## config.mk

```make
export PLATFORM = ihp-sg13g2
export DESIGN_NAME = chnlnk_frame_rx
export DESIGN_NICKNAME = d
export VERILOG_FILES = /design/src/rtl/chnlnk_frame_rx.sv
export SDC_FILE = /design/constraint.sdc
export NUM_CORES = 1
export LEC_CHECK = 0
export BUFFER_PORTS_ARGS = -buffer_cell sg13g2_buf_2
export CORE_ASPECT_RATIO = 1.75
export CORE_UTILIZATION = 60
export CTS_CLUSTER_DIAMETER = 80
export DETAILED_ROUTE_END_ITERATION = 10
export GPL_ROUTABILITY_DRIVEN = 0
export PLACE_DENSITY = 0.86
export SKIP_LAST_GASP = 1
export SYNTH_ARGS = -nofsm -noshare
export SYNTH_HDL_FRONTEND = slang
export SYNTH_SLANG_ARGS = --single-unit
```

## constraint.sdc

```tcl
create_clock -name CLK -period 3.9 [get_ports CLK]
set_input_delay 0.78 -clock CLK [delete_from_list [all_inputs] [get_ports CLK]]
set_output_delay 0.78 -clock CLK [all_outputs]
set_load 0.02 [all_outputs]
```

## src/rtl/chnlnk_frame_rx.sv

```systemverilog
// Receive deframer for the DCFEB channel-link stream: splits 100-word frames into
// sample/tail write ports, checks frame length and CRC-16, and counts frames and errors.
module chnlnk_frame_rx #(
   parameter int          DATA_W   = 16,
   parameter int          NSAMP    = 96,
   parameter int          NTAIL    = 4,
   parameter logic [15:0] CRC_POLY = 16'h8005
) (
   input  logic              CLK,
   input  logic              RST_N,
   input  logic [DATA_W-1:0] DIN,
   input  logic              DIN_VALID,
   input  logic              DIN_LAST,
   output logic [DATA_W-1:0] SMP_DATA,
   output logic              SMP_WE,
   output logic [6:0]        SMP_IDX,
   output logic [DATA_W-1:0] TAIL_DATA,
   output logic              TAIL_WE,
   output logic [1:0]        TAIL_IDX,
   output logic              FRM_DONE,
   output logic              FRM_CRC_ERR,
   output logic              FRM_LEN_ERR,
   output logic              EVT_DONE,
   output logic [7:0]        FRM_CNT,
   output logic [7:0]        ERR_CNT,
   output logic [2:0]        RX_STATE
);

   localparam int NWORD = NSAMP + NTAIL;

   localparam logic [2:0] S_IDLE   = 3'b000;
   localparam logic [2:0] S_SAMPLE = 3'b001;
   localparam logic [2:0] S_TAIL   = 3'b010;
   localparam logic [2:0] S_CHECK  = 3'b011;
   localparam logic [2:0] S_ABORT  = 3'b100;

   localparam logic [6:0] LAST_SMP  = 7'(NSAMP - 1);
   localparam logic [6:0] LAST_WORD = 7'(NWORD - 1);
   localparam logic [6:0] TAIL_BASE = 7'(NSAMP);

   logic [2:0]  state, state_nxt;
   logic [6:0]  wcnt;
   logic [15:0] crc, crc_ref;

   logic       in_body, take_first, take_body, len_err_ev, chk_ev;
   logic       smp_wr, tail_wr, crc_err;
   logic [8:0] err_sum;

   // MSB-first CRC over one full word; init and final XOR are handled by the caller.
   function automatic logic [15:0] crc_step(input logic [15:0] c, input logic [DATA_W-1:0] d);
      logic [15:0] r;
      logic        fb;
      r = c;
      for (int i = DATA_W - 1; i >= 0; i--) begin
         fb = r[15] ^ d[i];
         r  = {r[14:0], 1'b0} ^ (fb ? CRC_POLY : 16'h0000);
      end
      return r;
   endfunction

   always_ff @(posedge CLK or negedge RST_N) begin
      if (!RST_N) state <= S_IDLE;
      else        state <= state_nxt;
   end

   always_comb begin
      state_nxt = S_IDLE;
      case (state)
         S_IDLE:   state_nxt = DIN_VALID ? S_SAMPLE : S_IDLE;
         S_SAMPLE: if (len_err_ev)            state_nxt = S_ABORT;
                   else if (wcnt == LAST_SMP) state_nxt = S_TAIL;
                   else                       state_nxt = S_SAMPLE;
         S_TAIL:   if (len_err_ev)             state_nxt = S_ABORT;
                   else if (wcnt == LAST_WORD) state_nxt = S_CHECK;
                   else                        state_nxt = S_TAIL;
         S_CHECK:  state_nxt = DIN_VALID ? S_SAMPLE : S_IDLE;
         S_ABORT:  state_nxt = S_IDLE;
         default:  state_nxt = S_IDLE;
      endcase
   end

   // Control decode. A word in Check opens the next frame, so Idle and Check share take_first.
   always_comb begin
      in_body    = (state == S_SAMPLE) || (state == S_TAIL);
      take_first = ((state == S_IDLE) || (state == S_CHECK)) && DIN_VALID;
      take_body  = in_body && DIN_VALID && !DIN_LAST;
      len_err_ev = in_body && !take_body;
      chk_ev     = (state == S_CHECK);
      smp_wr     = take_first || (take_body && (state == S_SAMPLE));
      tail_wr    = take_body && (state == S_TAIL);
      crc_err    = (crc != crc_ref);
      err_sum    = {1'b0, ERR_CNT} + 9'(chk_ev && crc_err) + 9'(len_err_ev);
   end

   always_ff @(posedge CLK or negedge RST_N) begin
      if (!RST_N) begin
         wcnt    <= '0;
         crc     <= '0;
         crc_ref <= '0;
      end else begin
         if (take_first)     wcnt <= 7'd1;
         else if (take_body) wcnt <= wcnt + 7'd1;
         else                wcnt <= '0;

         // The last word carries the CRC itself, so it is latched rather than folded in.
         if (take_first)
            crc <= crc_step(16'h0000, DIN);
         else if (take_body && (wcnt != LAST_WORD))
            crc <= crc_step(crc, DIN);

         if (tail_wr && (wcnt == LAST_WORD))
            crc_ref <= DIN[15:0];
      end
   end

   always_ff @(posedge CLK or negedge RST_N) begin
      if (!RST_N) begin
         SMP_DATA    <= '0;
         SMP_WE      <= 1'b0;
         SMP_IDX     <= '0;
         TAIL_DATA   <= '0;
         TAIL_WE     <= 1'b0;
         TAIL_IDX    <= '0;
         FRM_DONE    <= 1'b0;
         FRM_CRC_ERR <= 1'b0;
         FRM_LEN_ERR <= 1'b0;
         EVT_DONE    <= 1'b0;
         FRM_CNT     <= '0;
         ERR_CNT     <= '0;
      end else begin
         SMP_WE <= smp_wr;
         if (smp_wr) begin
            SMP_DATA <= DIN;
            SMP_IDX  <= take_first ? 7'd0 : wcnt;
         end
         TAIL_WE <= tail_wr;
         if (tail_wr) begin
            TAIL_DATA <= DIN;
            TAIL_IDX  <= 2'(wcnt - TAIL_BASE);
         end
         FRM_DONE    <= chk_ev;
         FRM_CRC_ERR <= chk_ev && crc_err;
         EVT_DONE    <= chk_ev && DIN_LAST;
         FRM_LEN_ERR <= len_err_ev;
         FRM_CNT     <= FRM_CNT + 8'(chk_ev);
         ERR_CNT     <= err_sum[8] ? 8'hFF : err_sum[7:0];
      end
   end

   assign RX_STATE = state;

endmodule

```

## ihp-sg13g2_excerpts/config.mk

```make
# Excerpt of ihp-sg13g2/config.mk
# The design's config.mk overrides what is set with ?=.
export DONT_USE_CELLS += \
sg13g2_lgcp_1 \
sg13g2_sighold \
sg13g2_slgcp_1 \
sg13g2_dfrbp_2
export IO_PLACER_V ?= Metal2
export IO_PLACER_H ?= Metal3
export CORE_MARGIN ?= 17.5
export PLACE_DENSITY ?= 0.65
export MIN_ROUTING_LAYER    ?= Metal2
export MAX_ROUTING_LAYER    ?= Metal5
```

## ihp-sg13g2_excerpts/tech.lef

```lef
# Excerpt of ihp-sg13g2/lef/sg13g2_tech.lef
LAYER Metal1
  TYPE ROUTING ;
  DIRECTION HORIZONTAL ;
  PITCH 0.42 ;
  WIDTH 0.16 ;
END Metal1
LAYER Metal2
  TYPE ROUTING ;
  DIRECTION VERTICAL ;
  PITCH 0.48 ;
  WIDTH 0.20 ;
END Metal2
LAYER Metal3
  TYPE ROUTING ;
  DIRECTION HORIZONTAL ;
  PITCH 0.42 ;
  WIDTH 0.20 ;
END Metal3
LAYER Metal4
  TYPE ROUTING ;
  DIRECTION VERTICAL ;
  PITCH 0.48 ;
  WIDTH 0.20 ;
END Metal4
LAYER Metal5
  TYPE ROUTING ;
  DIRECTION HORIZONTAL ;
  PITCH 0.42 ;
  WIDTH 0.20 ;
END Metal5
# Excerpt of ihp-sg13g2/lef/sg13g2_stdcell.lef
SITE CoreSite
  CLASS CORE ;
  SIZE 0.48 BY 3.78 ;
END CoreSite
```

## ihp-sg13g2_excerpts/setRC.tcl

```tcl
# Excerpt of ihp-sg13g2/setRC.tcl
# kohm/um and pF/um, for estimates until the routed wires are extracted.
set_layer_rc -layer Metal2 -resistance 2.53519E-03 -capacitance 1.69121E-04
set_layer_rc -layer Metal3 -resistance 1.54329E-03 -capacitance 1.82832E-04
set_layer_rc -layer Metal4 -resistance 6.31424E-04 -capacitance 1.66454E-04
set_layer_rc -layer Metal5 -resistance 6.84051E-04 -capacitance 8.57431E-05
set_wire_rc -signal -resistance 2.07259E-03 -capacitance 1.73072E-04
set_wire_rc -clock -resistance 2.48603E-03 -capacitance 1.44812E-04
```

## ihp-sg13g2_excerpts/cells.lib

```liberty
/* An excerpt, not the whole library; the values are those that the flow read. It holds, for a
   selection of cell families, the type with the most total area after synthesis of run 1. It also
   covers part of the worst setup path after synthesis of run 1. Delay tables are given for some
   arcs of that path. Where several tables fit an arc's edges, the slowest sets its delay; tables
   that set no delay on this path are left out. Other cells, attributes and tables are omitted. */
/* ihp-sg13g2/lib/sg13g2_stdcell_typ_1p20V_25C.lib */
library (sg13g2_stdcell_typ_1p20V_25C) {
  delay_model : table_lookup;
  capacitive_load_unit (1,pf);
  leakage_power_unit : "1pW";
  time_unit : "1ns";
  voltage_unit : "1V";
  input_threshold_pct_fall : 50;
  input_threshold_pct_rise : 50;
  nom_temperature : 25;
  nom_voltage : 1.2;
  output_threshold_pct_fall : 50;
  output_threshold_pct_rise : 50;
  slew_lower_threshold_pct_fall : 20;
  slew_lower_threshold_pct_rise : 20;
  slew_upper_threshold_pct_fall : 80;
  slew_upper_threshold_pct_rise : 80;
  operating_conditions (sg13g2_stdcell_typ_1p20V_25C) {
    process : 1;
    temperature : 25;
    voltage : 1.2;
  }
  lu_table_template (TIMING_DELAY_7x7ds1) {
    variable_1 : input_net_transition;
    variable_2 : total_output_net_capacitance;
  }
  cell (sg13g2_a221oi_1) {
    area : 14.5152;
    pin (Y) {
      direction : "output";
      function : "!((A1*A2)+(B1*B2)+C1)";
      timing () {
        related_pin : "A2";
        timing_sense : negative_unate;
        timing_type : combinational;
        when : "(A1 * B1 * !B2 * !C1)";
        cell_rise (TIMING_DELAY_7x7ds1) {
          index_1 ("0.0186, 0.0966, 0.174, 0.3294, 0.6408, 1.263, 2.5074");
          index_2 ("0.001, 0.0234, 0.039, 0.0648, 0.108, 0.18, 0.3");
          values ( \
            "0.118621, 0.318279, 0.455509, 0.682144, 1.06126, 1.69295, 2.74547", \
            "0.148888, 0.349803, 0.48724, 0.714417, 1.09371, 1.72585, 2.77782", \
            "0.16945, 0.373222, 0.510878, 0.738071, 1.11769, 1.74922, 2.80309", \
            "0.200227, 0.415539, 0.554807, 0.782205, 1.16219, 1.79458, 2.84683", \
            "0.241427, 0.486626, 0.633852, 0.867223, 1.24912, 1.88153, 2.93511", \
            "0.2868, 0.592015, 0.759565, 1.01333, 1.41199, 2.05194, 3.10514", \
            "0.339234, 0.742133, 0.949066, 1.24206, 1.68704, 2.36914, 3.44898" \
          );
        }
      }
    }
    pin (A1) {
      direction : "input";
      capacitance : 0.00296655;
      rise_capacitance : 0.00294125;
      fall_capacitance : 0.00299185;
    }
    pin (A2) {
      direction : "input";
      capacitance : 0.00300247;
      rise_capacitance : 0.00305076;
      fall_capacitance : 0.00295419;
    }
    pin (B1) {
      direction : "input";
      capacitance : 0.00292453;
      rise_capacitance : 0.00291621;
      fall_capacitance : 0.00293285;
    }
    pin (B2) {
      direction : "input";
      capacitance : 0.00302059;
      rise_capacitance : 0.00308525;
      fall_capacitance : 0.00295594;
    }
    pin (C1) {
      direction : "input";
      capacitance : 0.0028559;
      rise_capacitance : 0.00293337;
      fall_capacitance : 0.00277843;
    }
  }
  cell (sg13g2_buf_1) {
    area : 7.2576;
    pin (X) {
      direction : "output";
      function : "A";
      timing () {
        related_pin : "A";
        timing_sense : positive_unate;
        timing_type : combinational;
        cell_rise (TIMING_DELAY_7x7ds1) {
          index_1 ("0.0186, 0.0966, 0.174, 0.3294, 0.6408, 1.263, 2.5074");
          index_2 ("0.001, 0.0234, 0.039, 0.0648, 0.108, 0.18, 0.3");
          values ( \
            "0.0497009, 0.115315, 0.158891, 0.230819, 0.350969, 0.551218, 0.884669", \
            "0.0829743, 0.149228, 0.192875, 0.26469, 0.385024, 0.585176, 0.91895", \
            "0.103788, 0.170779, 0.214343, 0.286279, 0.406452, 0.606907, 0.940268", \
            "0.132908, 0.202704, 0.246186, 0.317797, 0.437829, 0.63809, 0.971759", \
            "0.172056, 0.249008, 0.292117, 0.363637, 0.483223, 0.683356, 1.01661", \
            "0.224761, 0.315172, 0.358203, 0.429152, 0.5489, 0.747993, 1.08054", \
            "0.295565, 0.406667, 0.45348, 0.525325, 0.64542, 0.845755, 1.1786" \
          );
        }
      }
    }
    pin (A) {
      direction : "input";
      capacitance : 0.00226339;
      rise_capacitance : 0.00229273;
      fall_capacitance : 0.00223405;
    }
  }
  cell (sg13g2_dfrbpq_1) {
    area : 48.9888;
    cell_leakage_power : 510.516;
    pin (Q) {
      direction : "output";
      function : "IQ";
    }
    pin (CLK) {
      direction : "input";
      capacitance : 0.00276968;
      rise_capacitance : 0.00296935;
      fall_capacitance : 0.00253673;
    }
    pin (D) {
      direction : "input";
      capacitance : 0.00141962;
      rise_capacitance : 0.00140953;
      fall_capacitance : 0.00142972;
    }
    pin (RESET_B) {
      direction : "input";
      capacitance : 0.00508666;
      rise_capacitance : 0.00509659;
      fall_capacitance : 0.00507838;
    }
    ff (IQ,IQN) {
      clear : "RESET_B'";
      clocked_on : "CLK";
      next_state : "D";
    }
  }
  cell (sg13g2_mux2_1) {
    area : 18.144;
    cell_leakage_power : 246.339;
    pin (X) {
      direction : "output";
      function : "(!S*A0)+(S*A1)";
    }
    pin (A0) {
      direction : "input";
      capacitance : 0.00278055;
      rise_capacitance : 0.00282301;
      fall_capacitance : 0.00273808;
    }
    pin (A1) {
      direction : "input";
      capacitance : 0.00288461;
      rise_capacitance : 0.0029269;
      fall_capacitance : 0.00284232;
    }
    pin (S) {
      direction : "input";
      capacitance : 0.00505031;
      rise_capacitance : 0.00509659;
      fall_capacitance : 0.00500403;
    }
  }
  cell (sg13g2_nand2_1) {
    area : 7.2576;
    cell_leakage_power : 81.2456;
    pin (Y) {
      direction : "output";
      function : "!(A*B)";
    }
    pin (A) {
      direction : "input";
      capacitance : 0.00288593;
      rise_capacitance : 0.00292764;
      fall_capacitance : 0.00284422;
    }
    pin (B) {
      direction : "input";
      capacitance : 0.00297812;
      rise_capacitance : 0.00309603;
      fall_capacitance : 0.0028602;
    }
  }
  cell (sg13g2_o21ai_1) {
    area : 9.072;
    cell_leakage_power : 126.64;
    pin (Y) {
      direction : "output";
      function : "!((A1+A2)*B1)";
    }
    pin (A1) {
      direction : "input";
      capacitance : 0.00337155;
      rise_capacitance : 0.00346418;
      fall_capacitance : 0.00327892;
    }
    pin (A2) {
      direction : "input";
      capacitance : 0.0033406;
      rise_capacitance : 0.00352754;
      fall_capacitance : 0.00315366;
    }
    pin (B1) {
      direction : "input";
      capacitance : 0.00320963;
      rise_capacitance : 0.00329962;
      fall_capacitance : 0.00311964;
    }
  }
  cell (sg13g2_xnor2_1) {
    area : 14.5152;
    cell_leakage_power : 194.767;
    pin (Y) {
      direction : "output";
      function : "!(A^B)";
      timing () {
        related_pin : "A";
        timing_sense : non_unate;
        timing_type : combinational;
        cell_fall (TIMING_DELAY_7x7ds1) {
          index_1 ("0.0186, 0.0966, 0.174, 0.3294, 0.6408, 1.263, 2.5074");
          index_2 ("0.001, 0.0234, 0.039, 0.0648, 0.108, 0.18, 0.3");
          values ( \
            "0.0484446, 0.143705, 0.208369, 0.315082, 0.493501, 0.790725, 1.28599", \
            "0.0771565, 0.180533, 0.245791, 0.352727, 0.531286, 0.828727, 1.32394", \
            "0.0959418, 0.212407, 0.280224, 0.388321, 0.567113, 0.86474, 1.36094", \
            "0.121883, 0.265173, 0.340749, 0.455482, 0.637752, 0.935898, 1.43133", \
            "0.155637, 0.347975, 0.440099, 0.571461, 0.76965, 1.07788, 1.57575", \
            "0.196642, 0.470174, 0.590158, 0.755653, 0.989255, 1.33343, 1.85695", \
            "0.25427, 0.635361, 0.806141, 1.02867, 1.32892, 1.74617, 2.34417" \
          );
        }
      }
    }
    pin (A) {
      direction : "input";
      capacitance : 0.00562179;
      rise_capacitance : 0.00565498;
      fall_capacitance : 0.0055886;
    }
    pin (B) {
      direction : "input";
      capacitance : 0.00508831;
      rise_capacitance : 0.00510961;
      fall_capacitance : 0.00506701;
    }
  }
}
```

# After elaboration in Yosys (flattened, before gate mapping)
# Cells that the tools add are included.
op_classes:
  n_addsub: 5
  mul: 0
  div_mod_pow: 0
  magnitude_cmp: 0
  n_eq_ne: 7
  shifts: 0
  mux: 44
  bitwise_logic: 62
  n_reduce_logical: 18
ops:
  columns: ["operator", "count"]
  rows:
  - ["16-bit two-way mux", 34]
  - ["16-bit XOR", 31]
  - ["1-bit XOR", 31]
  - ["7-bit two-way mux", 3]
  - ["16-bit != test", 1]
  - ["7-bit == test (second input constant)", 2]
  - ["1-bit logical AND", 10]
  - ["8-bit by 1-bit adder with 9-bit output", 1]
  - ["9-bit by 1-bit adder with 9-bit output", 1]
  - ["3-bit one-hot mux with 3 select lines", 1]
  - ["8-bit by 1-bit adder with 8-bit output", 1]
  - ["8-bit two-way mux", 1]
  - ["7-bit by 1-bit adder with 7-bit output (second input constant)", 1]
  - ["7-bit != test (second input constant)", 1]
  - ["3-bit by 2-bit == test with 1-bit output (second input constant)", 2]
  - ["3-bit two-way mux", 2]
  - ["3-bit by 1-bit == test with 1-bit output (second input constant)", 1]
  - ["3-bit zero test", 1]
  - ["1-bit logical OR", 3]
  - ["1-bit zero test", 2]
  - ["1-bit two-way mux", 2]
  - ["2-bit two-way mux", 1]
  - ["2-bit nonzero test", 1]
  - ["2-bit OR reduction", 1]
  - ["2-bit by 1-bit subtractor with 2-bit output (second input constant)", 1]
totals:
  reg_bits: 105
  latch_bits: 0
  ramBits: 0
  rom_bits: 0
  input_bits: 20
  output_inout_bits: 66
  word_cells: 152
  memories: 0

# Logic depth before layout (Yosys ltp)
# Gate-level depths: netlist of run 1.
depth:
  depth_word: 50
  ltp_mapped: 9
  ltp_nobuf: 8

# Worst setup path after synthesis of run 1
# OpenSTA, ideal clock, no wires.
synth_timing:
  path_type: "input to register"
  startpoint: "input DIN[12]"
  endpoint: "register crc[0]"
  setup_ns: 0.138
  arrival_ns: 1.816
  required_ns: 3.762
  path_slack_ns: 1.946
  cell_stages: 8
  n_path_buf: 1
  cell_sequence: "buf_1 > xnor2_1 > xor2_1 > xnor2_1 > xnor2_1 > xnor2_1 > xnor2_1 > a221oi_1"
synth_via:
  elab_chain_cells: 41
  elab_cells_between_ends: 80
  classes_between: "28 x mux; 52 x bitwise"
synth_lines:
  columns: ["element", "line_no", "source"]
  rows:
  - ["from (decl)", "11", "input logic [DATA_W-1:0] DIN,"]
  - ["1-bit XOR", "55", "fb = r[15] ^ d[i];"]
  - ["16-bit two-way mux", "56", "r = {r[14:0], 1'b0} ^ (fb ? CRC_POLY : 16'h0000);"]
  - ["16-bit XOR", "56", null]
  - ["1-bit XOR", "55", null]
  - ["16-bit two-way mux", "56", null]
  - ["16-bit XOR", "56", null]
  - ["1-bit XOR", "55", null]
  - ["16-bit two-way mux", "56", null]
  - ["(+25 left out)", null, null]
  - ["1-bit XOR", "55", null]
  - ["16-bit two-way mux", "56", null]
  - ["16-bit XOR", "56", null]
  - ["1-bit XOR", "55", null]
  - ["16-bit two-way mux", "56", null]
  - ["16-bit XOR", "56", null]
  - ["16-bit two-way mux", "108", "else if (take_body && (wcnt != LAST_WORD))"]
  - ["16-bit two-way mux (*)", "106", "if (take_first)"]
  - ["to (signal assigned)", "107", "crc <= crc_step(16'h0000, DIN);"]
  - ["to (signal assigned)", "109", "crc <= crc_step(crc, DIN);"]
  - ["to (decl)", "43", "logic [15:0] crc, crc_ref;"]
# Mark *: on every way between the ends. The rest lies on a longest branch, timed or not. The select of a mux whose other input is x is not followed.
# A chain may end at the register's enable or synchronous reset.

# Worst setup path in the final report of run 1
layout_timing:
  startpoint: "input DIN_LAST"
  endpoint: "register crc_ref[13]"
layout_via:
  elab_chain_cells: 4
layout_lines:
  columns: ["element", "line_no", "source"]
  rows:
  - ["from (decl)", "13", "input logic DIN_LAST,"]
  - ["1-bit zero test", "86", "take_body = in_body && DIN_VALID && !DIN_LAST;"]
  - ["1-bit logical AND", "86", null]
  - ["1-bit logical AND", "90", "tail_wr = take_body && (state == S_TAIL);"]
  - ["1-bit logical AND", "111", "if (tail_wr && (wcnt == LAST_WORD))"]
  - ["to (signal assigned)", "112", "crc_ref <= DIN[15:0];"]
  - ["to (decl)", "43", null]
# Every way passes these cells.

# The excerpt's cells in the synthesized netlist of run 1
synth_cells_by_type:
  columns: ["lib_cell", "count", "area_um2"]
  rows:
  - ["dfrbpq_1", 104, 5094.8]
  - ["xnor2_1", 73, 1059.6]
  - ["mux2_1", 50, 907.2]
  - ["o21ai_1", 34, 308.4]
  - ["nand2_1", 27, 196.0]
  - ["buf_1", 11, 79.8]
  - ["a221oi_1", 1, 14.5]
  - ["types not in the excerpt (23)", 137, 1461.9]
  - ["all cells", 437, 9122.3]

# Worst setup path after synthesis of run 1, arc by arc
# OpenSTA, ideal clock, no wires.
synth_path_start:
  path_type: "input to register"
  input_arrival_ns: 0.7800
synth_path_arcs:
  columns: ["lib_cell", "pins", "edges", "input_transition_ns", "load_pF", "arc_delay_ns"]
  rows:
  - ["buf_1", "A->X", "rise->rise", 0.0000, 0.0250, 0.1117]
  - ["xnor2_1", "B->Y", "rise->rise", 0.1100, 0.0111, 0.1436]
  - ["xor2_1", "A->X", "rise->rise", 0.1312, 0.0051, 0.1442]
  - ["xnor2_1", "B->Y", "rise->rise", 0.0785, 0.0108, 0.1295]
  - ["xnor2_1", "B->Y", "rise->rise", 0.1256, 0.0108, 0.1462]
  - ["xnor2_1", "A->Y", "rise->fall", 0.1308, 0.0082, 0.1206]
  - ["xnor2_1", "B->Y", "fall->fall", 0.0770, 0.0030, 0.1040]
  - ["a221oi_1", "A2->Y", "fall->rise", 0.0535, 0.0014, 0.1358]
synth_path_end:
  arrival_ns: 1.8155
  required_ns: 3.7620
  path_slack_ns: 1.9464

==> results of run 1 <==
==> per-layer routing <==
metal   global-route usage (%)  vias up  routed length, um
Metal5                       0        -                  0
Metal4                   0.344        0                727
Metal3                    12.5      103               6330
Metal2                    24.3     1610               8960
Metal1                       -     1808                  -
==> state kept, by name, summed over array words and instances (netlist names) <==
| signal | cells |
|---|---|
| ERR_CNT | 8 |
| EVT_DONE | 1 |
| FRM_CNT | 8 |
| FRM_CRC_ERR | 1 |
| FRM_DONE | 1 |
| FRM_LEN_ERR | 1 |
| RX_STATE | 2 |
| SMP_DATA | 16 |
| SMP_IDX | 7 |
| SMP_WE | 1 |
| TAIL_DATA | 16 |
| TAIL_IDX | 2 |
| TAIL_WE | 1 |
| crc | 16 |
| crc_ref | 16 |
| wcnt | 7 |
==> through the flow <==
step / util [%] / hold slack (ns) / cells / area (um2) / total power (uW)
final: 72.8 / 0.289 / 556 / 10700 / 3690
after detailed placement: 67.4 / 0.284 / 531 / 9910 / 2770
after floorplan: - / 0.280 / 437 / 9120 / 2520
after CTS: 72.8 / 0.293 / 556 / 10700 / 3710
after global placement: 67.4 / 0.272 / 531 / 9910 / 2720
after global routing: 72.8 / 0.300 / 556 / 10700 / 3840
==> worst paths after layout <==
kind                          endpoint  slack [ns]
max in group asynchronous      wcnt[6]        2.40
hold reg to reg             FRM_CNT[1]        0.29
setup / recovery           crc_ref[13]        1.72
hold / removal              FRM_CNT[1]        0.29
setup reg to reg           crc_ref[13]        2.11
min in group asynchronous  SMP_DATA[7]        0.71
==> final cells by class <==
cell class | instances | area share, %
Sequential cell | 104 | 47.6
Inverter | 10 | 0.509
Clock buffer | 17 | 7.00
Timing Repair Buffer | 118 | 9.44
Clock inverter | 8 | 0.407
Multi-Input combinational cell | 299 | 35.0
==> kinds of logic after synthesis <==
group                     share of synthesized area [%]
DFF                                                55.9
xor gates and xnor gates                           14.8
and+or+nand+nor                                    9.39
AOI/OAI and AO/OA                                  6.32
muxes                                              10.6
buffers and inverters                              3.04
==> synth_stat cells <==
library cell,number
a21o_1,1
a21oi_1,11
a221oi_1,1
a22oi_1,13
and2_1,6
and3_1,1
and4_1,2
buf_1,11
buf_2,10
buf_4,2
buf_8,1
dfrbpq_1,104
inv_1,10
mux2_1,50
mux2_2,3
nand2_1,27
nand2b_1,3
nand3_1,8
nand3b_1,13
nand4_1,7
nor2_1,18
nor2_2,1
nor2b_1,1
nor3_1,1
nor4_1,3
nor4_2,1
o21ai_1,34
or2_1,1
xnor2_1,73
xor2_1,20
==> power groups by stage <==
stage	clock (uW)	sequential (uW)	combinational, uW
2_1_floorplan	0	1850	668
3_3_place_gp	0	1810	909
3_5_place_dp	0	1820	949
4_1_cts	937	1810	959
5_1_grt	979	1830	1040
6_report	925	1810	956
==> worst reg2reg max path, delay by kind of cell (launching register included) <==
| family | cells | stage delay [ns] |
|---|---|---|
| muxes | 1 | 0.19 |
| and+or+nand+nor | 2 | 0.71 |
| DFF | 1 | 0.23 |
| buffers and inverters | 3 | 0.55 |
==> summary.txt, run 1 <==
Flow run
  • Max_cap viols: 0

Routing
  • DRC: 0
  • Drt initial violations: approximately 250
  • Antenna-violating nets left: 0
  • WL final: 16.0 mm
  • Vias: ~3500
  • 1st-pass router iterations: 4
  • Vias per inst: 6.33
  • DR WL/cell: 28.8 um

Logic synthesis
  • Syn_nets: approximately 460
  • Netlist cell types: 30
  • Synth top area share: approximately 56%
  • Area leader, netlist: dfrbpq_1
  • Yosys warning count: 1
  • Post-Synthesis Cells: between 400 and 500
  • Sequential area share after synthesis: 55.9%
  • Avg Inst Size Synth: around 21 um2
  • Post-Syn Area: a little over 9000 um2
  • Synthesized flop and latch total: roughly 100
  • Ranking of synthesized cells by area: dfrbpq_1 (56%), xnor2_1 (12%), mux2_1 (9.9%)

Power and ir drop
  • Switching share of power: 25.3%
  • Sequential share of power: approximately 49%
  • Peak VDD IR: between 3 and 4 mV
  • Clk pwr share: 25.1%
  • P_leak: between 0.3 and 0.4 uW
  • Logic gate share of total power: roughly 26%
  • Internal power: about 2800 uW
  • Psw: 935 uW
  • P per Cell Area: 345 nW/um2

Die
  • Die area: roughly 25000 um2
  • Die Span X: about 130 um
  • Std cell rows: 42
  • Initial core utilization: between 60% and 70%
  • Chip height: 198 um
  • IO Pins: 86
  • Tap Count: 0
  • Core footprint: roughly 15000 um2

Timing
  • Rel. slew slack: ~77%
  • Fin. Hold Viols: 0
  • Final worst path period share: between 50% and 60%
  • Max-fanout violation count: 1
  • TNS Setup: 0 ns
  • Setup violations, final: 0
  • Clock Skews: between 0.004 and 0.005 ns
  • Max Slew Vio Count: 0
  • RSZ-0062 raised after global routing: false
  • Smallest setup slack after layout: roughly 1.7 ns
  • Worst slew pin tran: between 0.5 and 0.6 ns
  • Max Fclk: between 0.4 and 0.5 GHz
  • Min cycle time layout: 2.18 ns

Clocking
  • CTS Sinks: ~100
  • CTS max path bufs: 2
  • Number of setup buffers added after CTS: 0
  • Worst skew pair latency: 0.30 ns
  • H-tree depth: 4
  • CTS Hold Bufs: 0
  • Root Buffer: buf_8
  • Cts repair resizes: 0
  • Inserted Clock Buffers: 17
  • CTS tree: done
  • Clk slew on worst S/H paths: approximately 0.030 ns

Placement
  • Dpl ws: 1.41 ns
  • Dpl hpwl: around 12 mm
  • Buffers on Ports: between 80 and 90

Worst setup path
  • Worst stage delay on the critical path: a little under 0.5 ns
  • Critical path depth: 7
  • Cell Chain, Critical Path: buf_2, nand2b_1, nor4_1, nand2_1, buf_1, buf_1, mux2_1
  • CP Launch Type: primary input
  • Crit Path Class: in2reg
  • Cell repeated most along the worst path: buf_1
  • Max stage delay cell, worst path: nor4_1
  • Required @ worst endpoint: 4.07 ns
  • CP Buf/Inv Count: 3
  • CP endpoint kind: register
  • Worst flop-to-flop path startpoint: RX_STATE[1]
  • Worst reg2reg path depth: 6
  • Delay-heaviest family, CP: simple AND/OR/NAND/NOR gates
  • Arr. time, crit path: 2.35 ns
  • Worst-path fanout max: 8
  • Crit path launch: DIN_LAST

Finish
  • Antenna diodes: 0
  • Commonest non-fill, non-tap cell in the layout: dfrbpq_1
  • Most frequent cells in the layout: dfrbpq_1 (104), buf_2 (85), xnor2_1 (73)
  • Reg area: slightly above 5000 um2
  • Area of the multi-input gates: about 3800 um2
  • Share of cells above drive strength 1: between 10% and 20%
  • Area Overhead vs Synth: 17.3%
  • Filler instances: ~600
  • Nets: 570

Min path
  • Min-delay worst type: reg2reg
  • HP Start: FRM_CNT[1]
  • WHS Path Cells: 1

Global route
  • Largest net degree at the start of global routing: 17
  • Total Routing Usage GR: 8.99%
  • Grt ovf: 0
  • Number of global-route vias before repair: between 3000 and 4000
  • First-pass GRT wire length: between 20 and 30 mm
  • Initial antenna violation count: 0

Run status
  • Failing checks: fanout limit
  • Run status: finished, violations left
Power figures use the tool's default switching activity.
==> run 2: changes to the inputs <==
CORE_UTILIZATION = 51   (was 60)
PLACE_DENSITY = 0.78   (was 0.86)
clock period = 1.8 ns   (was 3.9 ns; I/O delays follow)
==> summary.txt, run 2 (synthesized netlist as in run 1, its figures left out) <==
Finish
  • Core Util, Final: 62.3% (-10 points)
  • Filler instances: 882 (+46%)
  • Antenna diodes: 0 (unchanged)
  • Most frequent cells in the layout: dfrbpq_1 (104), buf_2 (88), xnor2_1 (73)
  • Commonest non-fill, non-tap cell in the layout: dfrbpq_1
  • Area Overhead vs Synth: 19.7%
  • Nets: 595 (+4.4%)
  • Reg area: 5090 um2 (unchanged)
  • Share of cells above drive strength 1: 19.4% (+0.20 points)
  • Area of the multi-input gates: 3760 um2 (+0.29%)

Routing
  • Vias per inst: 6.25 (-1.3%)
  • Drt initial violations: 227 (-8.5%)
  • Metal4 routed WL: 557 um (-23%)
  • WL final: 16.5 mm (+2.7%)
  • DR WL/cell: 28.3 um (-1.7%)
  • Metal3 routed WL: 6.58 mm (+3.9%)
  • Antenna-violating nets left: 0 (unchanged)
  • WL Metal2: 9.32 mm (+4.0%)
  • DRC: 0 (unchanged)
  • Vias: 3631 (+3.1%)
  • 1st-pass router iterations: 4 (unchanged)

Timing
  • Max Fclk: just over 0.6 GHz
  • Max Slew Vio Count: 0 (unchanged)
  • Max-fanout violation count: 1 (unchanged)
  • Hold slack: 0.221 ns (-0.0674 ns)
  • RSZ-0062 raised after global routing: false
  • Final worst path period share: between 80% and 90%
  • Worst slew pin tran: 0.322 ns (-0.264 ns)
  • Rel. slew slack: 87.2% (+11 points)
  • TNS Setup: 0 ns (unchanged)
  • Min cycle time layout: about 1.6 ns
  • Setup violations, final: 0 (unchanged)
  • Fin. Hold Viols: 0 (unchanged)
  • Clock Skews: 0.00546 ns (+0.00109 ns)

Global route
  • Initial antenna violation count: 0 (unchanged)
  • Number of global-route vias before repair: 3758 (+3.5%)
  • First-pass GRT wire length: 25.7 mm (+2.4%)
  • Total Routing Usage GR: 8.05% (-0.95 points)
  • Grt ovf: 0 (unchanged)
  • Largest net degree at the start of global routing: 17 (unchanged)

Clocking
  • CTS Hold Bufs: 0 (unchanged)
  • CTS Sinks: 104 (unchanged)
  • Root Buffer: buf_8
  • Worst skew pair latency: 0.30 ns (about the same)
  • Clk slew on worst S/H paths: 0.03 ns (about the same)
  • H-tree depth: 4 (unchanged)
  • CTS max path bufs: 2 (unchanged)
  • Inserted Clock Buffers: 17 (unchanged)
  • CTS tree: done

Power and ir drop
  • P_leak: 0.484 uW (+46%)
  • Switching share of power: 24.9% (-0.42 points)
  • Logic gate share of total power: 26.1% (+0.2 points)
  • P per Cell Area: 731 nW/um2 (+110%)
  • Psw: 1990 uW (+110%)
  • Total Power: 7990 uW (+120%)
  • Internal power: 6000 uW (+120%)
  • Peak VDD IR: 7.88 mV (+150%)
  • Sequential share of power: 48.9% (about the same)
  • Clk pwr share: 25.0% (about the same)

Worst setup path
  • CP Buf/Inv Count: 1 (-2)
  • CP endpoint kind: register
  • Worst-path fanout max: 3 (-5)
  • Crit Path Class: reg2reg
  • Cell Chain, Critical Path: buf_1, xor2_1, xnor2_1, xnor2_1, xnor2_1, xnor2_1, xnor2_1, xnor2_1, a221oi_1
  • Required @ worst endpoint: 1.95 ns (-2.12 ns)
  • Max stage delay cell, worst path: xor2_1
  • CP Launch Type: register
  • Worst stage delay on the critical path: 0.22 ns (-0.27 ns)
  • Cell repeated most along the worst path: xnor2_1
  • Worst flop-to-flop path startpoint: crc[10]
  • Critical path depth: 9 (+2)
  • Flop-to-flop setup slack: 0.18 ns (-1.93 ns)
  • RR Endpoint: crc[0]
  • Worst reg2reg path depth: 9 (+3)
  • Delay-heaviest family, CP: XOR/XNOR gates
  • Arr. time, crit path: 1.77 ns (-0.58 ns)

Die
  • Std cell rows: 46 (+9.5%)
  • IO Pins: 86 (unchanged)
  • Chip height: 212 um (+7.0%)
  • Die Span X: 136 um (+6.2%)
  • Initial core utilization: 52.0% (-10 points)
  • Tap Count: 0 (unchanged)
  • Core footprint: 17500 um2 (+19%)
  • Die area: 28800 um2 (+14%)

Min path
  • HP Start: DIN_LAST
  • WHS Path Cells: 2 (+1)
  • Min-delay worst type: in2reg
  • WHS Endpoint: EVT_DONE

Placement
  • Dpl hpwl: 13.1 mm (+5.4%)
  • Buffers on Ports: 85 (unchanged)

Flow run
  • Max_cap viols: 0 (unchanged)

Run status
  • Run status: finished, violations left
  • Failing checks: fanout limit
[run 2: cell count changes in the layout (fill, tap and decap cells not counted)]
| cell | change |
|---|---|
| buf_1 | +20 |
| buf_2 | +3 |
| buf_4 | +1 |
| buf_8 | +1 |
| nor4_1 | -1 |
| nor4_2 | +1 |
[run 2: worst max path at each step]
stage / endpoint / from
6_report: crc[0] / crc[10]
2_1_floorplan: crc[0] / DIN[12]
3_5_place_dp: crc[0] / DIN[9]
4_1_cts: ERR_CNT[3] / crc[7]
5_1_grt: ERR_CNT[3] / crc[5]
3_3_place_gp: crc[0] / DIN[9]
[run 2: what timing repair did]
item / in CTS / in global routing
gates resized for setup: 0 / 1
setup endpoints to repair: 0 / 2
setup buffers: 0 / 0
[run 2: cell type report]
class / instances / share of cell area, %
multi-input cells: 299 / 34.4
flip-flops and latches: 104 / 46.6
clock buffers: 17 / 6.86
clock inverters: 8 / 0.399
repair buffers: 143 / 11.2
inverters: 10 / 0.498
[run 2: power by group through the flow]
stage                     registers, uW  logic (uW)  clock network, uW
after global placement             3910        2010                  0
final                              3900        2090               2000
after detailed placement           3930        2080                  0
after CTS                          3910        2080               2030
after global routing               3950        2250               2110
after floorplan                    4000        1450                  0
[run 2: worst register-to-register path: stages (launching register included)]
cell and delay [ns]:
dfrbpq_1 0.19, buf_1 0.13, xor2_1 0.22, xnor2_1 0.14, xnor2_1 0.12, xnor2_1 0.15
xnor2_1 0.13, xnor2_1 0.14, xnor2_1 0.09, a221oi_1 0.16
[run 2: routing by layer]
metal	up-vias	part of all wire, %	GRT usage, %
Metal5	-	0	0
Metal3	106	40	11.2
Metal4	0	3.4	0.218
Metal2	1664	57	21.7
Metal1	1861	-	-
[run 2: stage by stage]
stage / cells / cell area, um2 / setup WS [ns]
floorplan: 437 / 9120 / 0.266
global placement: 556 / 10100 / 0.0711
detailed placement: 556 / 10100 / -0.0644
CTS: 581 / 10900 / 0.0745
global route: 581 / 10900 / 0.0103
finish: 581 / 10900 / 0.183
==> run 3: changes to the inputs <==
MAX_ROUTING_LAYER = Metal4   (was default)
REMOVE_ABC_BUFFERS = 1   (was default)
clock period = 1.4 ns   (was 1.8 ns; I/O delays follow)
==> summary.txt, run 3 (synthesized netlist as in run 1, its figures left out) <==
Routing
  • Vias: 3927 (+8.2%)
  • WL final: 18.1 mm (+9.8%)
  • Drt initial violations: 167 (-26%)
  • Vias per inst: 6.10 (-2.4%)
  • WL Metal2: 10.9 mm (+17%)
  • Metal4 routed WL: 892 um (+60%)
  • Metal3 routed WL: 6.29 mm (-4.4%)
  • DRC: 0 (unchanged)
  • Antenna-violating nets left: 0 (unchanged)
  • 1st-pass router iterations: 4 (unchanged)
  • DR WL/cell: 28.1 um (-0.96%)

Worst setup path
  • Crit Path Class: reg2reg
  • Worst stage delay on the critical path: 0.19 ns (-0.03 ns)
  • Arr. time, crit path: 1.68 ns (-0.09 ns)
  • CP endpoint kind: register
  • CP Buf/Inv Count: 1 (unchanged)
  • Cell Chain, Critical Path: buf_2, xor2_1, xor2_1, xnor2_1, xnor2_1, xnor2_1, xnor2_1, xnor2_1, a221oi_1
  • Max stage delay cell, worst path: dfrbpq_1
  • Worst-path fanout max: 3 (unchanged)
  • CP Launch Type: register
  • Required @ worst endpoint: 1.56 ns (-0.39 ns)
  • Delay-heaviest family, CP: XOR/XNOR gates
  • Cell repeated most along the worst path: xnor2_1

Power and ir drop
  • Clk pwr share: 23.9% (-1.1 points)
  • Logic gate share of total power: 30.0% (+3.9 points)
  • Sequential share of power: 46.1% (-2.8 points)
  • Internal power: 8010 uW (+34%)
  • Peak VDD IR: 11.1 mV (+41%)
  • P_leak: 0.457 uW (-5.6%)
  • P per Cell Area: 935 nW/um2 (+28%)
  • Psw: 2780 uW (+40%)
  • Switching share of power: 25.8% (+0.84 points)

Finish
  • Most frequent cells in the layout: dfrbpq_1 (100), buf_2 (100), buf_1 (95)
  • Reg area: 5100 um2 (+0.14%)
  • Area Overhead vs Synth: 26.5%
  • Share of cells above drive strength 1: 21.7% (+2.3 points)
  • Area of the multi-input gates: 3770 um2 (+0.19%)
  • Nets: 658 (+11%)
  • Final non-filler cell total: 644 (+11%)
  • Antenna diodes: 0 (unchanged)
  • Filler instances: 833 (-5.6%)

Clocking
  • Root Buffer: buf_8
  • CTS max path bufs: 2 (unchanged)
  • Worst skew pair latency: 0.30 ns (about the same)
  • CTS Sinks: 104 (unchanged)
  • H-tree depth: 4 (unchanged)
  • CTS tree: done
  • Clk slew on worst S/H paths: 0.03 ns (about the same)
  • CTS Hold Bufs: 0 (unchanged)
  • Inserted Clock Buffers: 17 (unchanged)

Timing
  • Min cycle time layout: 1.52 ns (-0.0965 ns)
  • RSZ-0062 raised after global routing: true
  • Clock Skews: 0.0120 ns (+0.00659 ns)
  • Setup violations, final: 10 (+10)
  • Max-fanout violation count: 1 (unchanged)
  • Max Slew Vio Count: 0 (unchanged)
  • Hold slack: 0.141 ns (-0.0804 ns)
  • Max Fclk: 0.658 GHz (+6.3%)
  • Final worst path period share: 109% (+19 points)
  • Worst slew pin tran: 0.242 ns (-0.0793 ns)
  • Rel. slew slack: 90.3% (+3.2 points)
  • Fin. Hold Viols: 0 (unchanged)
  • Smallest setup slack after layout: -0.121 ns (-0.304 ns)

Die
  • Die Span X: 136 um (unchanged)
  • Core footprint: 17500 um2 (unchanged)
  • Die area: 28800 um2 (unchanged)
  • Initial core utilization: 52.0% (unchanged)
  • Chip height: 212 um (unchanged)
  • IO Pins: 86 (unchanged)
  • Std cell rows: 46 (unchanged)
  • Tap Count: 0 (unchanged)

Global route
  • Largest net degree at the start of global routing: 17 (unchanged)
  • Number of global-route vias before repair: 4011 (+6.7%)
  • Grt ovf: 0 (unchanged)
  • Total Routing Usage GR: 12.2% (+4.2 points)
  • First-pass GRT wire length: 28.2 mm (+9.7%)
  • Initial antenna violation count: 0 (unchanged)

Placement
  • Dpl hpwl: 14.0 mm (+6.8%)
  • Buffers on Ports: 85 (unchanged)
  • Placed cells: 614 (+10%)
  • Dpl ws: -0.275 ns (-0.210 ns)

Run status
  • Run status: finished, violations left
  • Failing checks: fanout limit, setup timing

Flow run
  • Max_cap viols: 0 (unchanged)

Min path
  • Min-delay worst type: in2reg
[run 3: worst paths after layout]
| kind | from | endpoint | slack (ns) | cells after the start |
|---|---|---|---|---|
| worst max register to register | crc[7] | crc[0] | -0.12 | 9 |
| worst max-delay path | crc[7] | crc[0] | -0.12 | 9 |
| worst min register to register | FRM_CNT[7] | FRM_CNT[7] | 0.28 | 1 |
| max in group asynchronous | RST_N | SMP_DATA[3] | 0.72 | 3 |
| worst min-delay path | DIN_LAST | EVT_DONE | 0.14 | 2 |
| min in group asynchronous | RST_N | FRM_CNT[2] | 0.20 | 1 |
[run 3: area by class of cell]
class                   count  share of cell area, %
inverters                  10                  0.472
repair buffers            206                   15.8
clock inverters             8                  0.377
multi-input cells         299                   32.7
clock buffers              17                   6.49
flip-flops and latches    104                   44.2
[run 3: per-layer routing]
| layer | vias to the layer above | part of all wire [%] | GRT usage, % |
|---|---|---|---|
| Metal5 | - | 0 | - |
| Metal4 | 0 | 4.9 | 1.23 |
| Metal3 | 128 | 35 | 11.1 |
| Metal2 | 1799 | 60 | 24.6 |
| Metal1 | 2000 | - | - |
[run 3: what timing repair did]
action | 4_1_cts | 5_1_grt
gates resized for setup | 5 | 6
setup endpoints to repair | 9 | 11
pin swaps | 19 | 16
setup buffers | 4 | 4
endpoints found under the hold margin | 0 | 0
cloned | 0 | 0
[run 3: power groups by stage]
stage	sequential [uW]	clock, uW	combinational (uW)
2_1_floorplan	5160	0	1790
3_3_place_gp	4970	0	3030
3_5_place_dp	4990	0	3110
4_1_cts	4960	2610	3240
5_1_grt	5020	2720	3500
6_report	4970	2580	3240
[run 3: stage by stage]
stage	TNS (ns)	total power [uW]	area, um2	utilization (%)
3_3_place_gp	-1.41	8000	10700	60.8
2_1_floorplan	-47.84	6950	8900	-
5_1_grt	-2.07	11200	11500	65.8
4_1_cts	-0.585	10800	11500	65.6
3_5_place_dp	-2.00	8100	10700	60.8
6_report	-0.730	10800	11500	65.8
